[config.mk]
export PLATFORM = asap7
export DESIGN_NAME = latch_queue
export DESIGN_NICKNAME = d
export VERILOG_FILES = /design/src/rtl/latch_pkg.sv /design/src/rtl/latch_queue_mem.sv /design/src/rtl/latch_queue.sv
export SDC_FILE = /design/constraint.sdc
export NUM_CORES = 1
export LEC_CHECK = 0
export BUFFER_PORTS_ARGS = -buffer_cell BUFx4_ASAP7_75t_R
export CORE_MARGIN = 2
export CORE_UTILIZATION = 60
export CORNER = BC
export DETAILED_ROUTE_END_ITERATION = 12
export PLACE_DENSITY = 0.86
export SLEW_MARGIN = 0
export SYNTH_ARGS = -nofsm -noshare
export SYNTH_HDL_FRONTEND = slang
export SYNTH_SLANG_ARGS = --single-unit
[constraint.sdc]
# times in ps, capacitances in fF
create_clock -name ap_clk -period 240 [get_ports ap_clk]
set_input_delay 24 -clock ap_clk [delete_from_list [all_inputs] [get_ports ap_clk]]
set_output_delay 24 -clock ap_clk [all_outputs]
set_load 1 [all_outputs]
[src/rtl/latch_pkg.sv]
// latch_pkg: shared types and helpers for the latch_queue capture queue.
`default_nettype none

package latch_pkg;

  typedef enum logic {
    LATCH_DROP_NEW         = 1'b0,
    LATCH_OVERWRITE_OLDEST = 1'b1
  } latch_ovf_mode_e;

  function automatic int unsigned ptr_width(input int unsigned depth);
    return (depth > 1) ? $clog2(depth) : 1;
  endfunction

endpackage

`default_nettype wire

[src/rtl/latch_queue_mem.sv]
// latch_queue_mem: DEPTH x WIDTH register array, one write port, async read, no reset.
`default_nettype none

module latch_queue_mem
  import latch_pkg::*;
#(
  parameter int unsigned WIDTH = 32,
  parameter int unsigned DEPTH = 4,
  localparam int unsigned PW   = ptr_width(DEPTH)
) (
  input  logic             clk_i,
  input  logic             we_i,
  input  logic [PW-1:0]    waddr_i,
  input  logic [WIDTH-1:0] wdata_i,
  input  logic [PW-1:0]    raddr_i,
  output logic [WIDTH-1:0] rdata_o
);

  logic [WIDTH-1:0] mem_q [DEPTH];

  always_ff @(posedge clk_i) begin
    if (we_i) begin
      mem_q[waddr_i] <= wdata_i;
    end
  end

  assign rdata_o = mem_q[raddr_i];

endmodule

`default_nettype wire

[src/rtl/latch_queue.sv]
// latch_queue: DEPTH-entry capture queue with occupancy, overflow policy and sticky overflow flag.
`default_nettype none

module latch_queue
  import latch_pkg::*;
#(
  parameter int unsigned     WIDTH    = 32,
  parameter int unsigned     DEPTH    = 4,
  parameter latch_ovf_mode_e OVF_MODE = LATCH_DROP_NEW
) (
  input  logic                       ap_clk,
  input  logic                       ap_rst_n,
  input  logic                       latch,
  input  logic [WIDTH-1:0]           data_in,
  input  logic                       out_ack,
  input  logic                       clr_ovf,
  output logic [WIDTH-1:0]           data_out,
  output logic                       out_vld,
  output logic                       full,
  output logic [$clog2(DEPTH+1)-1:0] level,
  output logic                       overflow
);

  localparam int unsigned PW = ptr_width(DEPTH);
  localparam int unsigned LW = $clog2(DEPTH+1);

  logic [PW-1:0]    head_q, head_d;
  logic [PW-1:0]    tail_q, tail_d;
  logic [LW-1:0]    level_q, level_d;
  logic             ovf_q, ovf_d;
  logic             empty, is_full;
  logic             pop, push, ovf_evt, overwrite, wr_en;
  logic [WIDTH-1:0] rd_data;

  assign empty   = (level_q == '0);
  assign is_full = (level_q == LW'(DEPTH));

  // A pop in the same cycle frees the slot, so a full queue still accepts the word.
  assign pop       = out_ack && !empty;
  assign push      = latch && (!is_full || pop);
  assign ovf_evt   = latch && is_full && !pop;
  assign overwrite = ovf_evt && (OVF_MODE == LATCH_OVERWRITE_OLDEST);
  assign wr_en     = push || overwrite;

  always_comb begin
    head_d  = head_q;
    tail_d  = tail_q;
    level_d = level_q;
    ovf_d   = ovf_q;
    if (wr_en) begin
      tail_d = tail_q + PW'(1);
    end
    if (pop || overwrite) begin
      head_d = head_q + PW'(1);
    end
    if (push && !pop) begin
      level_d = level_q + LW'(1);
    end else if (pop && !push) begin
      level_d = level_q - LW'(1);
    end
    if (ovf_evt) begin
      ovf_d = 1'b1;
    end else if (clr_ovf) begin
      ovf_d = 1'b0;
    end
  end

  always_ff @(posedge ap_clk or negedge ap_rst_n) begin
    if (!ap_rst_n) begin
      head_q  <= '0;
      tail_q  <= '0;
      level_q <= '0;
      ovf_q   <= 1'b0;
    end else begin
      head_q  <= head_d;
      tail_q  <= tail_d;
      level_q <= level_d;
      ovf_q   <= ovf_d;
    end
  end

  latch_queue_mem #(
    .WIDTH (WIDTH),
    .DEPTH (DEPTH)
  ) u_mem (
    .clk_i   (ap_clk),
    .we_i    (wr_en),
    .waddr_i (tail_q),
    .wdata_i (data_in),
    .raddr_i (head_q),
    .rdata_o (rd_data)
  );

  assign data_out = empty ? '0 : rd_data;
  assign out_vld  = !empty;
  assign full     = is_full;
  assign level    = level_q;
  assign overflow = ovf_q;

endmodule

`default_nettype wire

Word-level counts from Yosys, hierarchy flattened:

Memory sizes are Yosys's and may differ from the RTL's.
Index checks and enable logic that the tools add are counted.
Widths: inputs -> output; s select.

* bits of input ports: 37
* logic and storage cells: 31
* memories: 1
* memory bits (writable): 128
* output and inout bits: 38
* register bits: 8
* latch bits: 0
* ROM bits: 0

* multiplexer cells: 7
* $add $sub $neg: 4
* magnitude comparators: 0
* divide/modulo/power cells: 0
* reduce and logical (&&, ||, !) cells: 14
* shifts and indexed selects: 0
* bitwise operators: 0
* equality and inequality tests: 1
* multiply operators: 0

Memories
* u_mem.mem_q: depth 4, bits a word 32, rd ports 1, clocked after Yosys merged registers in 0, wr ports 1, line latch_queue_mem.sv:19 `logic [WIDTH-1:0] mem_q [DEPTH];`

Operators by type and width (count)
* $mux 32: 1
* $logic_and 1x1->1: 6
* $mux 3: 2
* $add 2x1->2 const B: 2
* $logic_not 1->1: 4
* $mux 1: 4
* $reduce_bool 2->1: 2
* $add 3x1->3 const B: 1
* $eq 3x3->1 const B: 1
* $logic_not 3->1: 1
* $sub 3x1->3 const B: 1
* $logic_or 1x1->1: 1

Logic depth before layout (Yosys ltp):

Gate-level depths: netlist of run 1.

* depth after elaboration: 9
* mapped depth: 7
* mapped depth without buffers: 4

Cells and area by module:

From an unflattened synthesis of run 1, not the netlist that was laid out.

* cells, all modules: 800
* area total of the unflattened synthesis: 98.284 um2

By module, submodules not included
* latch_queue_mem: seq. area each 37.325 um2, area each 87.815 um2, times used 1, cells each 713
* latch_queue: seq. area each 3.033 um2, area each 10.468 um2, times used 1, cells each 87

Least setup slack after synthesis of run 1:

No wires, ideal clock.

* path type: reg-to-reg
* start point: register level_q[2], in the netlist level[2]
* end point: memory u_mem.mem_q[1][10]
* cell stages (with the launch flop): 8
* period minus slack after synthesis: 174.5 ps
* buffers on the path: 3
* setup time: 15.0 ps
* required time: 225.0 ps
* setup slack: 65.5 ps
* data arrival time: 159.5 ps
* path through: DFFASRHQNx1 BUFx6f OR2x2 OA211x2 BUFx6f NAND2x2 BUFx6f AO21x2

* word-level cells in the longest chain between the ends: 7
* elaborated cells on any way between the ends: 9
* those cells by class: eq/ne (1); mux (2); reduce/logical (6)

RTL lines
* from (decl): line latch_queue.sv:29 `logic [LW-1:0] level_q, level_d;`
* from (signal assigned): line latch_queue.sv:77 `level_q <= level_d;`
* $logic_not 3->1: line latch_queue.sv:35 `assign empty = (level_q == '0);`
* $logic_not 1->1: line latch_queue.sv:39 `assign pop = out_ack && !empty;`
* $logic_and 1x1->1: line latch_queue.sv:39
* $logic_or 1x1->1 *: line latch_queue.sv:40 `assign push = latch && (!is_full || pop);`
* $logic_and 1x1->1 *: line latch_queue.sv:40
* $mux 1 *: line latch_queue_mem.sv:22 `if (we_i) begin`
* $mux 1 (implied by the code) *: line latch_queue_mem.sv:23 `mem_q[waddr_i] <= wdata_i;`
* to (decl): line latch_queue_mem.sv:19

Mark *: on every way between the ends. The rest lies on a longest branch, timed or not.

Worst setup path after layout of run 1:

* start point: register head_q[0]
* end point: output port data_out[0]

* word-level cells in the longest chain between the ends: 2

RTL lines
* from (decl): line latch_queue.sv:27 `logic [PW-1:0] head_q, head_d;`
* from (signal assigned): line latch_queue.sv:70 `head_q <= '0;`
* from (signal assigned): line latch_queue.sv:75 `head_q <= head_d;`
* $mem_v2 4x32
* $mux 32: line latch_queue.sv:94 `assign data_out = empty ? '0 : rd_data;`
* to (decl): line latch_queue.sv:17 `output logic [WIDTH-1:0] data_out,`

Every way passes these cells.

==> out/results.tsv, run 1 <==
stage	metric	value	unit
status	status	finished, violations left	
status	violations	setup timing	
die	core_area	151	um2
layout	syn_to_final_growth	21.9	%
power	switching_share	0.320	
power	p_switching	1850	uW
route	drt_wl_total	2090	um
route	top_layer	M5	
synth	synth_common_cells	DFFHQNx1 (128), NAND2x1 (101), OA21x2 (98)	
synth	async_reset_ff_frac	0.0588	
route	wl_m3	1010	um
critical_path	slowest_delay	42	ps
global_routing	first_global_vias	6555	
synth	yosysSeqAreaShare	0.429	
synth	yosys_warnings	1	
place	port_buffers	74	
sta	fin_skew	3.44	ps
power	seqPwrFrac	0.326	
synth	syn_area	94.1	um2
route	wl_m4	272	um
route	avgViaCountPerCell	7.31	
clock_tree	path_clk_slew	13	ps
clock_tree	numCtsBuffers	17	
global_routing	grt.total_usage	0.0946	
route	drcViolationCount	0	
clock_tree	cts_tree	done	
power	p_int	3930	uW
die	die_w	16.5	um
sta	final-max-slew-violation-count	0	
power	p_clk_frac	0.170	
route	drt_first_pass_iters	4	
critical_path	startpoint_type	flop	
synth	synth.area.top_cells	DFFHQNx1 (40%), OA21x2 (11%), NAND2x1 (9.4%)	
sta	hold_viol	0	
sta	rsz0062_at_grt	yes	
clock_tree	clkLatencyLatePin	62	ps
global_routing	grt_pass1_wl	3300	um
critical_path	critPathMaxFanout	22	
layout	drive_gt1_frac	0.474	
synth	syn-instance-count	729	
die	start_util	0.623	
synth	yosysMostFrequentCell	DFFHQNx1	
global_routing	grt_max_degree	43	
place	place_ws	43.0	ps
die	io_pins	75	
power	powerDensity	50400	nW/um2
global_routing	global_route.overflow_total	0	
synth	yosysTopAreaCell	DFFHQNx1	
die	die_h	16.5	um
worst_hold_path	hp-class	input pin to flop	
layout	insertedDiodeCount	0	
critical_path	critPathTopFamily	buffers and inverters	
critical_path	worstPathRequired	216	ps
die	dieArea	273	um2
layout	stdcell_count	974	
place	dp_cells	857	
sta	fin_ws	-6.97	ps
critical_path	cp_cell_sequence	BUFx6f, BUFx16f, NAND2x1, OA211x2, OA21x2, BUFx4	
power	combPwrFrac	0.504	
clock_tree	cts_buffer_depth	2	
place	gp_congestion	0.527	
sta	finalCriticalPeriod	247	ps
layout	design_area	115	um2
power	ir_drop	13.8	mV
place	place_area	101	um2
sta	timing.fmax	4.05	GHz
clock_tree	htree_levels	4	
synth	synth_cell_types	29	
synth	synth_xor_area_frac	0.00682	
clock_tree	cts-root-buf	BUFx4	
synth	synthFlopType	DFFHQNx1	
synth	synth_top_area_frac	0.397	
synth	ys_seq_elements	136	
critical_path	arrival	223	ps
route	wl_m2	741	um
sta	setup_viol	29	
critical_path	crit_buf_inv	3	
route	drt-initial-drc-count	179	
critical_path	crit_type	flop to output pin	
synth	synth-compound-area-share	0.268	
power	p_leak	0.0714	uW
sta	post-route-period-util	1.03	
die	rows	45	
synth	synth_comb_area_leader	compound AO/OA/AOI/OAI gates	
layout	nNetsFinal	908	
route	num_vias	7121	
sta	worstMarginPinSlew	102	ps
synth	synth_simple_gate_area_frac	0.198	
synth	synthAdderAreaFrac	0	
route	routedWlPerCell	2.15	um
critical_path	end_kind	output pin	
place	hpwl	1180	um
flow_run	maxCapViolCount	0	
sta	slew_headroom	0.682	
critical_path	cpMaxStageDelayCell	DFFASRHQNx1	
synth	syn_area_per_cell	0.129	um2
route	postRouteAntennaNets	0	
clock_tree	cts_sinks	136	
==> final timing paths <==
path / depth (start not counted) / endpoint / from / slack (ps)
worst max-delay path: 6 / data_out[0] / head_q[0]$_DFFE_PN0P_ / -7
worst min-delay path: 4 / u_mem.mem_q[1][19]$_DFFE_PP_ / data_in[19] / 4
worst max register to register: 6 / u_mem.mem_q[1][16]$_DFFE_PP_ / level[0]$_DFFE_PN0P_ / 48
worst min register to register: 2 / u_mem.mem_q[2][19]$_DFFE_PP_ / u_mem.mem_q[2][19]$_DFFE_PP_ / 46
max in group asynchronous: 5 / tail_q[1]$_DFFE_PN0P_ / ap_rst_n / 211
min in group asynchronous: 5 / tail_q[0]$_DFFE_PN0P_ / ap_rst_n / 12
==> what timing repair did <==
item | in CTS | in global routing
pin swaps | 1 | 0
cloned | 6 | 0
setup buffers | 2 | 3
resized for setup | 18 | 5
hold buffers | 74 | 0
hold endpoints to repair | 138 | 0
endpoints found under the setup margin | 33 | 32
==> power groups by stage <==
stage	registers, uW	logic, uW	clock network, uW
2_1_floorplan	1880	2200	0
3_3_place_gp	1910	2650	0
3_5_place_dp	1920	2680	0
4_1_cts	1880	2880	984
5_1_grt	1900	3030	1010
6_report	1880	2920	983
==> per-layer routing <==
layer,global-route usage,vias to the layer above
M7,0,-
M4,0.0339,64
M2,0.210,3841
M5,0.0243,0
M3,0.191,497
M6,0,0
M1,-,2719
==> stage by stage <==
stage / total power (uW) / util / TNS (ps) / hold WS [ps]
6_report: 5780 / 0.760 / -112 / 3.93
3_5_place_dp: 4600 / 0.670 / 0 / 29.7
2_1_floorplan: 4080 / - / 0 / 7.10
5_1_grt: 5950 / 0.760 / -294 / 1.19
4_1_cts: 5750 / 0.757 / -74.5 / 2.43
3_3_place_gp: 4560 / 0.670 / 0 / 29.4
==> layout make-up <==
| cell class | count | area (um2) |
|---|---|---|
| fillers | 680 | 36.3 |
| clock buffers | 24 | 5.13 |
| multi-input cells | 454 | 44.5 |
| well taps | 90 | 2.62 |
| inverters | 75 | 3.30 |
| clock inverters | 8 | 0.612 |
| repair buffers | 179 | 17.8 |
| flip-flops and latches | 136 | 40.4 |
| tie cells | 8 | 0.350 |
==> placed cells by master, fill, tap and decap left out, types with 6 or more instances in the layout <==
master	synthesis	routed
AND3x1	35	35
AO21x1	36	36
AO21x2	30	30
BUFx10	0	16
BUFx2	35	75
BUFx3	9	14
BUFx4	0	68
BUFx4f	7	6
BUFx6f	12	13
DFFASRHQNx1	8	8
DFFHQNx1	128	128
INVx1	75	74
INVx3	0	7
NAND2x1	101	101
NOR2x1	34	34
OA211x2	67	67
OA21x2	98	98
OR3x1	33	33
TIEHIx1	1	8
==> kinds of logic after synthesis <==
family / Yosys count
compound gates: 239
flops: 136
xor+xnor: 4
other cells: 1
buf+inv: 138
simple gates: 211
==> worst register-to-register path: stages, from the launching register on <==
cell and delay [ps]:
DFFASRHQNx1 44, BUFx3 22, NAND2x1 13, OA211x2 25, BUFx3 37, AND3x1 30
AO21x2 13
==> sequential cells by signal (all words and copies together) (netlist names) <==
| name | count |
|---|---|
| overflow | 1 |
| tail_q | 2 |
| level | 3 |
| head_q | 2 |
| u_mem.mem_q | 128 |
Note: power is estimated with default switching activity, not from simulation.
==> run 2: changes to the inputs <==
- clock period: 240 -> 320 ps (I/O delays scaled with it)
==> run 2 against run 1 <==
Against the previous run:
- the flow now finishes without violations
- wire length down 10%
- register-to-register slack better by 11 ps
- clock power down 22%
- cell area down 4.1%
- setup slack better by 36 ps
- global-route usage down 0.96 points
- non-clock buffer count down 39
- largest power group unchanged
- die area unchanged
- clock skew up 0.74 ps
- combinational power down 32%
- hold slack worse by 2.6 ps
- sequential share of layout area up 1.5 points
==> out/results.tsv, run 2 (synthesis results as in run 1) <==
stage	metric	value	unit	change
power	p_switching	1350	uW	-27%
sta	slew_headroom	0.557		-0.125
sta	finalCriticalPeriod	291	ps	
layout	syn_to_final_growth	16.9	%	
place	gp_congestion	0.554		+5.1%
global_routing	first_global_vias	6153		-6.1%
die	core_area	151	um2	unchanged
layout	insertedDiodeCount	0		unchanged
power	p_int	2850	uW	-28%
global_routing	grt_pass1_wl	2990	um	-9.4%
layout	final-seq-area	40.4	um2	unchanged
place	place_area	100	um2	-1.2%
die	die_h	16.5	um	unchanged
clock_tree	cts_tree	done		
clock_tree	clkLatencyLatePin	62	ps	about the same
worst_hold_path	hp-class	input pin to flop		
power	ir_drop	13.4	mV	-3.0%
die	dieArea	273	um2	unchanged
clock_tree	htree_levels	4		unchanged
layout	fillers	731		+7.5%
layout	regMostFlops	u_mem.mem_q		
critical_path	critPathMaxFanout	32		+45%
power	power	4200	uW	-27%
place	hpwl	1170	um	-0.68%
critical_path	crit_type	flop to output pin		
route	num_vias	6667		-6.4%
critical_path	end_kind	output pin		
sta	final-max-slew-violation-count	0		unchanged
layout	largest_reg_flops	128		unchanged
clock_tree	numCtsBuffers	17		unchanged
clock_tree	post_cts_resize_count	0		-18
route	drt_first_pass_iters	4		unchanged
power	p_clk_frac	0.183		+0.013
critical_path	r2r_slack	58	ps	+11 ps
layout	drive_gt1_frac	0.449		-0.0255
power	p_leak	0.0673	uW	-5.8%
global_routing	grt.total_usage	0.0850		-0.00958
route	drt_wl_total	1880	um	-10%
sta	rsz0062_at_grt	no		
die	io_pins	75		unchanged
die	start_util	0.623		unchanged
critical_path	startpoint_type	flop		
layout	final_cell_mix	DFFHQNx1 (128), NAND2x1 (101), OA21x2 (98)		
power	switching_share	0.321		+0.000980
global_routing	global_route.overflow_total	0		unchanged
sta	post-route-period-util	0.909		
layout	final_common_cell	DFFHQNx1		
route	drcViolationCount	0		unchanged
route	postRouteAntennaNets	0		unchanged
route	drt-initial-drc-count	195		+8.9%
power	powerDensity	38200	nW/um2	-24%
layout	multi_input_area	44.5	um2	unchanged
route	avgViaCountPerCell	7.13		-2.5%
place	port_buffers	74		unchanged
clock_tree	cts_buffer_depth	2		unchanged
sta	hold_viol	0		unchanged
layout	nNetsFinal	869		-4.3%
clock_tree	path_clk_slew	12	ps	about the same
layout	design_area	110	um2	-4.1%
global_routing	grt_max_degree	73		+70%
sta	timing.fmax	3.44	GHz	
sta	holdWs	1.35	ps	-2.58 ps
clock_tree	cts_sinks	136		unchanged
clock_tree	cts_setup_buffers	0		-2
critical_path	arrival	259	ps	+36 ps
sta	tns	0	ps	+112 ps
power	seqPwrFrac	0.339		+0.013
critical_path	worstPathRequired	288	ps	+72 ps
sta	fin_skew	4.19	ps	+0.745 ps
status	status	complete, no violations		
power	combPwrFrac	0.478		-0.026
clock_tree	cts-root-buf	BUFx4		
clock_tree	ctsHoldBuffers	39		-47%
sta	worstMarginPinSlew	142	ps	+39.9 ps
die	die_w	16.5	um	unchanged
layout	fin_util	0.729		-0.0309
flow_run	maxCapViolCount	0		unchanged
sta	setup_viol	0		-100%
die	rows	45		unchanged
route	routedWlPerCell	2.01	um	-6.5%
-- run 2: area by class of cell --
type,count,share of cell area
Clock buffer,22,0.0468
Clock inverter,10,0.00809
Inverter,75,0.0298
Multi-Input combinational cell,454,0.405
Sequential cell,136,0.367
Tap cell,90,0.0239
Tie cell,8,0.00318
Timing Repair Buffer,140,0.117
-- run 2: worst max-delay path, cell delays in order (launching register included) --
cell and delay, ps:
DFFASRHQNx1 43, INVx1 56, OA211x2 59, OA21x2 19, BUFx4 19
-- run 2: final timing paths --
kind | start | end | cells past startpoint
worst max-delay path | head_q[1]$_DFFE_PN0P_ | data_out[0] | 4
worst min-delay path | data_in[19] | u_mem.mem_q[0][19]$_DFFE_PP_ | 3
worst max register to register | level[1]$_DFFE_PN0P_ | u_mem.mem_q[3][5]$_DFFE_PP_ | 4
worst min register to register | u_mem.mem_q[2][15]$_DFFE_PP_ | u_mem.mem_q[2][15]$_DFFE_PP_ | 2
max in group asynchronous | ap_rst_n | head_q[1]$_DFFE_PN0P_ | 4
min in group asynchronous | ap_rst_n | level[1]$_DFFE_PN0P_ | 4
-- run 2: power by group through the flow --
stage                     sequential [uW]  combinational [uW]  clock, uW
after global routing                 1440                2090        792
after global placement               1440                1960          0
final                                1420                2000        770
after floorplan                      1410                1650          0
after CTS                            1420                2000        770
after detailed placement             1440                1980          0
-- run 2: routing by layer --
| metal | wire length [um] | vias up | GRT usage | share of wire |
|---|---|---|---|---|
| M7 | 0 | - | 0 | 0 |
| M4 | 231 | 47 | 0.0338 | 0.12 |
| M1 | - | 2641 | - | - |
| M5 | 53 | 0 | 0.0175 | 0.028 |
| M2 | 669 | 3578 | 0.190 | 0.36 |
| M3 | 924 | 401 | 0.171 | 0.49 |
| M6 | 0 | 0 | 0 | 0 |
-- run 2: per-stage QoR --
step                worst slack, ps  cells
floorplan                       144    736
global placement               65.5    849
detailed placement             60.8    849
CTS                            27.4    920
global route                   18.9    935
finish                         29.0    935
